File: src/rtl/and_gate_sequencer.sv
// rtl/and_gate_sequencer.sv - truth-table self-test controller for a 2-input and_gate
module and_gate_sequencer #(
    parameter int SETTLE_CYCLES = 2,
    parameter int DWELL_CYCLES  = 50_000_000
) (
    input  logic       clk,
    input  logic       rst_n,
    input  logic       start,
    input  logic       abort,
    input  logic       gate_f,
    output logic       gate_a,
    output logic       gate_b,
    output logic [1:0] vec_idx,
    output logic       busy,
    output logic       done,
    output logic       pass,
    output logic       fail,
    output logic [3:0] err_mask
);

    localparam int CNT_MAX = (SETTLE_CYCLES > DWELL_CYCLES) ? SETTLE_CYCLES : DWELL_CYCLES;
    localparam int CW      = $clog2(CNT_MAX + 1);

    localparam logic [CW-1:0] SETTLE_LAST = CW'(SETTLE_CYCLES - 1);
    localparam logic [CW-1:0] DWELL_LAST  = CW'(DWELL_CYCLES - 1);

    typedef enum logic [2:0] {
        ST_IDLE,
        ST_APPLY,
        ST_SETTLE,
        ST_SAMPLE,
        ST_DWELL,
        ST_DONE
    } state_t;

    state_t        state;
    logic [CW-1:0] cnt;
    logic          start_q;
    logic          start_rise;

    assign start_rise = start & ~start_q;

    // Remember last start level so a held button only triggers once
    always_ff @(posedge clk or negedge rst_n) begin
        if (!rst_n) begin
            start_q <= 1'b0;
        end else begin
            start_q <= start;
        end
    end

    // Sequencer: walk vectors 00..11, settle, compare F, dwell, then report
    always_ff @(posedge clk or negedge rst_n) begin
        if (!rst_n) begin
            state    <= ST_IDLE;
            cnt      <= '0;
            gate_a   <= 1'b0;
            gate_b   <= 1'b0;
            vec_idx  <= 2'd0;
            busy     <= 1'b0;
            done     <= 1'b0;
            pass     <= 1'b0;
            fail     <= 1'b0;
            err_mask <= 4'd0;
        end else if (abort) begin
            // Abort wins over everything, including a simultaneous start edge
            state    <= ST_IDLE;
            cnt      <= '0;
            gate_a   <= 1'b0;
            gate_b   <= 1'b0;
            vec_idx  <= 2'd0;
            busy     <= 1'b0;
            done     <= 1'b0;
            pass     <= 1'b0;
            fail     <= 1'b0;
            err_mask <= 4'd0;
        end else begin
            case (state)
                ST_IDLE, ST_DONE: begin
                    if (start_rise) begin
                        // Gate inputs and busy are set on entry to APPLY of vector 0
                        state    <= ST_APPLY;
                        vec_idx  <= 2'd0;
                        gate_a   <= 1'b0;
                        gate_b   <= 1'b0;
                        busy     <= 1'b1;
                        err_mask <= 4'd0;
                        done     <= 1'b0;
                        pass     <= 1'b0;
                        fail     <= 1'b0;
                    end
                end
                ST_APPLY: begin
                    cnt   <= '0;
                    state <= ST_SETTLE;
                end
                ST_SETTLE: begin
                    if (cnt == SETTLE_LAST) begin
                        state <= ST_SAMPLE;
                    end else begin
                        cnt <= cnt + CW'(1);
                    end
                end
                ST_SAMPLE: begin
                    if (gate_f != (gate_a & gate_b)) begin
                        err_mask[vec_idx] <= 1'b1;
                    end
                    cnt   <= '0;
                    state <= ST_DWELL;
                end
                ST_DWELL: begin
                    if (cnt != DWELL_LAST) begin
                        cnt <= cnt + CW'(1);
                    end else if (vec_idx == 2'd3) begin
                        // err_mask is already final here: the last SAMPLE preceded this dwell
                        state  <= ST_DONE;
                        busy   <= 1'b0;
                        done   <= 1'b1;
                        pass   <= ~|err_mask;
                        fail   <= |err_mask;
                        gate_a <= 1'b0;
                        gate_b <= 1'b0;
                    end else begin
                        state   <= ST_APPLY;
                        vec_idx <= vec_idx + 2'd1;
                        {gate_a, gate_b} <= vec_idx + 2'd1;
                    end
                end
                default: begin
                    state <= ST_IDLE;
                end
            endcase
        end
    end

endmodule
File: config.mk
export PLATFORM = asap7
export DESIGN_NAME = and_gate_sequencer
export DESIGN_NICKNAME = d
export VERILOG_FILES = /design/src/rtl/and_gate_sequencer.sv
export SDC_FILE = /design/constraint.sdc
export NUM_CORES = 1
export LEC_CHECK = 0
export ABC_AREA = 1
export BUFFER_PORTS_ARGS = -buffer_cell BUFx2_ASAP7_75t_R
export CORE_MARGIN = 0.75
export CORE_UTILIZATION = 55
export CORNER = BC
export CTS_BUF_LIST = BUFx4_ASAP7_75t_R BUFx8_ASAP7_75t_R
export DETAILED_ROUTE_END_ITERATION = 16
export HOLD_SLACK_MARGIN = 3.0
export PLACE_DENSITY_LB_ADDON = 0.12
export RECOVER_POWER = 100
export SYNTH_ARGS = -nofsm -noshare
export SYNTH_HDL_FRONTEND = slang
export SYNTH_SLANG_ARGS = --single-unit
File: constraint.sdc
# times in ps, capacitances in fF
create_clock -name clk -period 230 [get_ports clk]
set_clock_uncertainty 10 [all_clocks]
set_input_delay 34.5 -clock clk [delete_from_list [all_inputs] [get_ports clk]]
set_output_delay 34.5 -clock clk [all_outputs]
set_load 0.5 [all_outputs]
==> metrics, run 1 <==
status finished, final reports clean; ys flop type DFFASRHQNx1; Worst-Margin Slew around 140 ps; Rel. slew slack 55.82%; Crit path required time around 260 ps; Tmin final around 220 ps; All-Layer GR Usage under 10%; Setup CP Type reg2reg; aggregate global routing overflow 0; Clock Path Buffers 2; Reg clk slew, reported paths approximately 21 ps; worst slack at placement approximately 2.5 ps; final hold slack 2.971 ps; commonest non-fill, non-tap cells in the layout 86 x NAND2x1, 57 x OAI21x1, 50 x INVx1; Post-Syn Area around 47 um^2; M2 WL 313 um; max-cap viol count 0; global-route wire length before repair about 1400 um; number of global-route vias before repair approximately 3,000; kind of end point of the critical path register; Syn. warnings 1; Unique masters post-synth 27; Syn Inst Count between 300 and 400; worst skew pair latency about 44 ps; most common library cell in the layout ignoring fill and taps NAND2x1; Register-to-Register Path Depth 10; CTS tree built; Hold Vio Cnt, Final 0; Final Max Slew Viols 0; CP cell instances NOR2x2 > NAND2x2 > NOR2x2 > NAND2x2 > OAI21x1 > NAND2x2 > NAND2x2 > BUFx6f > NAND2x1 > OAI21x1; maximum resistive drop on vdd between 0.004 and 0.005 V; Slowest cell on crit path DFFASRHQNx1; final setup fails 0; # rows 34; endpoint arrival time on the critical path around 250 ps; dpl hpwl 665.1 um; Synth async-reset ratio between 90% and 100%; final worst setup slack between 5 and 6 ps; largest net degree at the start of global routing 43; ANT cells 0; #FFs+latches synth 42; Detailed Routing Iterations Pass 1 4; hold crit path type in2async; Clock Root Buffer BUFx4; I/O pin count 17; DR vias around 3,200; die area between 100 and 150 um^2; CP max stage delay 58 ps; M4 wire length between 40 and 50 um; TritonCTS Buffers 5; Post-route DRC 0; worst-path fanout max 13; Starting Density between 50% and 60%; Wirelength per Cell 1.538 um; die height around 11 um; Max Clk Rate approximately 4500 MHz; I/O Buffers 16; Final Non-Filler Cells around 540; crit start category register; Lkg Pwr about 31 nW; WL M3 ~460 um; fraction of layout cells with a size suffix above 1 a little over a fifth; placed instance count 523; htree depth 2; pwr dens between 10,000 and 15,000 nW/um^2; Final nets approximately 480; Die Wd 10.77 um; final worst path period share about 97%; routed wire length about 830 um; syn avg cell area approximately 0.13 um^2; vias per inst approximately 6; Sink Count 42; initial drt markers 61; Area Growth Syn to Fin 18.14%; post-route ant nets 0; core area approximately 85 um^2; post-synthesis sequential area ratio between 30% and 40%; GP Congestion 0.5550; most used cell, CP NAND2x2
## path summary, 6_finish.rpt
path / end / from / slack [ps]
min in group clk: start_q$_DFF_PN0_ / start / 4
max in group asynchronous: cnt[10]$_DFFE_PN0P_ / rst_n / 178
setup reg to reg: cnt[14]$_DFFE_PN0P_ / cnt[12]$_DFFE_PN0P_ / 6
hold reg to reg: gate_a$_DFFE_PN0P_ / gate_a$_DFFE_PN0P_ / 31
setup / recovery: cnt[14]$_DFFE_PN0P_ / cnt[12]$_DFFE_PN0P_ / 6
hold / removal: vec_idx[1]$_DFFE_PN0P_ / rst_n / 3
## report_power, final
| group | switching (W) | internal (W) | total, W |
|---|---|---|---|
| Combinational | 0.000300 | 0.000159 | 0.000459 |
| Clock | 0.000103 | 0.0000602 | 0.000163 |
| Sequential | 0.0000181 | 0.000193 | 0.000211 |
| Total | 0.000420 | 0.000412 | 0.000833 |
## synth_stat cells (3+ instances only)
| library cell | n | share of area (%) |
|---|---|---|
| AND2x2 | 8 | 1.5 |
| AND3x1 | 9 | 1.7 |
| AO21x1 | 26 | 4.8 |
| AOI21x1 | 4 | 0.99 |
| DFFASRHQNx1 | 42 | 34 |
| INVx1 | 50 | 4.6 |
| NAND2x1 | 87 | 16 |
| NAND2x2 | 5 | 1.5 |
| NAND3x1 | 5 | 1.7 |
| NOR2x1 | 46 | 8.5 |
| NOR2x2 | 6 | 1.9 |
| OA21x2 | 3 | 0.65 |
| OAI21x1 | 57 | 14 |
| OR2x2 | 4 | 0.74 |
| XOR2x2 | 7 | 2.4 |
## kinds of logic after synthesis
group                  Yosys count  share of synthesized area (%)
flip-flops                      42                          33.68
XOR/XNOR                         9                          3.054
AND/OR/NAND/NOR                176                          35.23
other                            1                        0.09254
AO/OA/AOI/OAI                   91                          20.79
buffers and inverters           59                          7.156
## timing repair
item | in CTS | in global routing
resized for setup | 0 | 9
setup buffers | 0 | 6
hold buffers | 2 | 0
endpoints found under the hold margin | 1 | 0
setup endpoints to repair | 0 | 26
## cell type report
cell class	count	area, um^2
Fill cell	491	28.93
Tie cell	42	1.837
Tap cell	68	1.983
Clock buffer	5	0.5103
Sequential cell	42	15.92
Inverter	51	2.245
Clock inverter	3	0.2479
Timing Repair Buffer	52	4.797
Multi-Input combinational cell	276	28.30
## metrics by stage
stage	utilization, %	cell area, um^2	setup TNS, ps	total power (W)
final	65.88	55.84	0	0.0008329
after global routing	65.88	55.84	-1.766	0.0008646
after CTS	64.48	54.66	0	0.0007940
after detailed placement	63.42	53.76	0	0.0006337
after global placement	63.42	53.76	0	0.0006299
after floorplan	-	49.06	0	0.0005893
## registers in the layout, indices dropped and copies added, names as in the netlist, 2 cells and up
register and cells:
cnt 26, err_mask 4, state 3, vec_idx 2
## critical path, delay by kind of cell, from the launching register on
kind | cells | cell delay [ps]
AND/OR/NAND/NOR | 7 | 104
flip-flops | 1 | 58
buffers and inverters | 1 | 22
AO/OA/AOI/OAI | 2 | 20
## per-layer routing
metal	global-route usage (%)	part of all wire, %	vias up
M1	-	-	1326
M2	20.27	38	1780
M3	21.54	55	110
M4	1.651	5.5	14
M5	1.941	1.3	0
M6	0	0	0
M7	0	0	-
Note: power is estimated with default switching activity, not from simulation.
==> inputs of run 2 (changes only) <==
CTS_CLUSTER_SIZE = 16   (was default)
PLACE_DENSITY = 0.77   (was default)
PLACE_DENSITY_LB_ADDON = default   (was 0.12)
==> run 2 against run 1 <==
Effect of this change: clock-buffer cell count is 2 higher; core utilization increased by 0.40 points; register-to-register slack is essentially flat; flip-flop and latch count unchanged; largest power group unchanged; sequential power hardly changed; worst setup slack better by 0.15 ps; via count about the same; critical path depth fell by 1; combinational power shrank 2%; first-iteration DRC count up 18%.
==> metrics, run 2 (synthesized netlist as in run 1, its figures left out) <==
most common library cell in the layout ignoring fill and taps NAND2x1; Max Clk Rate roughly 4500 MHz; number of global-route vias before repair roughly 3,200; global route hottest layer M3; design area ~56 um^2; CP top delay family simple AND/OR/NAND/NOR gates; placed instance area between 50 and 60 um^2; worst-path fanout max 12; ANT cells 0; final setup fails 0; commonest non-fill, non-tap cells in the layout 86 x NAND2x1, 57 x OAI21x1, 49 x INVx1; Slowest cell on crit path DFFASRHQNx1; fillcell total 455; Flop pwr share about a quarter; post-route ant nets 0; pwr dens 14,900 nW/um^2; Clock Root Buffer BUFx4; Total Negative Setup Slacks 0 ps; fraction of layout cells with a size suffix above 1 a little under a quarter; Setup CP Type reg2reg; htree depth 2; hold crit path type in2reg; max-cap viol count 0; Clk pwr share 20.7%; Comb power frac between 50 and 60%; final worst path period share between 90 and 100%; Pwr Total approximately 0.00084 W; Detailed Routing Iterations Pass 1 4; die height approximately 11 um; Tmin final between 200 and 250 ps; P_sw between 0.0004 and 0.0005 W; CP cell instances NOR2x2 > NAND2x2 > NOR2x2 > NAND2x2 > OAI21x1 > NAND2x2 > NAND2x2 > BUFx6f > OAI21x1; global-route M3 utilization about 22%; final hold slack 4.910 ps; largest net degree at the start of global routing between 40 and 50; most used cell, CP NAND2x2; Buf+Inv Stages, Crit Path 1; kind of end point of the critical path register; global-route wire length before repair about 1400 um; GP Congestion 0.5651; All-Layer GR Usage about 9.6%; M2 GRT Util slightly above 20%; top flop regs cnt x26, err_mask x4, state x3; TritonCTS Buffers 5; Die Wd 10.77 um; Final Util 66.27%; I/O pin count 17; core area between 80 and 90 um^2; Final Max Slew Viols 0; Crit path required time 249 ps; Area Growth Syn to Fin 18.85%; CTS tree built; crit start category register; Sink Count 42; Reg area around 16 um^2; RSZ-0062 raised after global routing true; vias per inst roughly 6; Final nets approximately 480; max reg flops 26; Pint ~0.00044 W; # rows 34; M4 Resource Use GR 1.759%; routed wire length 826 um; die area 116.0 um^2; most flop-heavy register cnt; DR vias 3,233; worst skew pair latency ~43 ps; Starting Density 55.76%; CP max stage delay 56 ps; status finished, final reports clean; Hold Vio Cnt, Final 0; initial drt markers 72; Lkg Pwr between 30 and 40 nW; endpoint arrival time on the critical path ~240 ps; Wirelength per Cell 1.510 um; I/O Buffers 16; Rel. slew slack 56.95%; dpl hpwl about 640 um; Worst-Margin Slew around 140 ps; Clock Path Buffers 2; maximum resistive drop on vdd 0.005957 V; Post-route DRC 0; aggregate global routing overflow 0; multi-input logic area roughly 28 um^2; Reg clk slew, reported paths roughly 19 ps; Sw Share about half
## run 2: changes by cell type in the layout (fill, tap and decap cells not counted), sizes merged
| cell | delta |
|---|---|
| INV | -2 |
| BUF | +10 |
## run 2: power groups by stage
stage	Combinational, W	Clock [W]	Sequential, W
2_1_floorplan	0.000368	0	0.000222
3_3_place_gp	0.000422	0	0.000218
3_5_place_dp	0.000425	0	0.000218
4_1_cts	0.000430	0.000177	0.000213
5_1_grt	0.000472	0.000185	0.000215
6_report	0.000450	0.000174	0.000213
## run 2: through the flow
step / setup WS (ps) / cells
floorplan: 1.339 / 419
global placement: 0.5626 / 528
detailed placement: -1.700 / 528
CTS: 2.121 / 538
global route: -0.6284 / 547
finish: 6.046 / 547
## run 2: tightest hold or removal path, stage by stage
cell and delay, ps:
BUFx2 10, BUFx2 13, BUFx2 13
## run 2: final cells by class
type,count,share of cell area (%)
tie cells,42,3.270
well taps,68,3.530
inverters,51,4.023
clock inverters,1,0.1038
flip-flops and latches,42,28.34
clock buffers,7,1.402
multi-input cells,276,50.14
repair buffers,60,9.188
## run 2: layer usage
metal | wire, um | vias to the layer above
M4 | 66 | 16
M2 | 287 | 1743
M1 | - | 1343
M6 | 0 | 0
M7 | 0 | -
M3 | 456 | 131
M5 | 15 | 0
## run 2: worst paths after layout
kind                                    startpoint                      end  slack [ps]  cells past startpoint
worst min-delay path                         start        start_q$_DFF_PN0_           5                      3
worst max register to register  cnt[1]$_DFFE_PN0P_      cnt[15]$_DFFE_PN0P_           6                      9
min in group asynchronous                    rst_n  err_mask[2]$_DFFE_PN0P_           5                      1
worst max-delay path            cnt[1]$_DFFE_PN0P_      cnt[15]$_DFFE_PN0P_           6                      9
worst min register to register  gate_a$_DFFE_PN0P_       gate_a$_DFFE_PN0P_          31                      1
max in group asynchronous                    rst_n     state[1]$_DFFE_PN0P_         177                      1
## run 2: repair_timing
| action | CTS | global route |
|---|---|---|
| endpoints found under the hold margin | 1 | 0 |
| setup buffers | 0 | 9 |
| pin swaps | 0 | 3 |
| hold buffers | 2 | 0 |
| gates resized for setup | 2 | 2 |
| setup endpoints to repair | 8 | 29 |
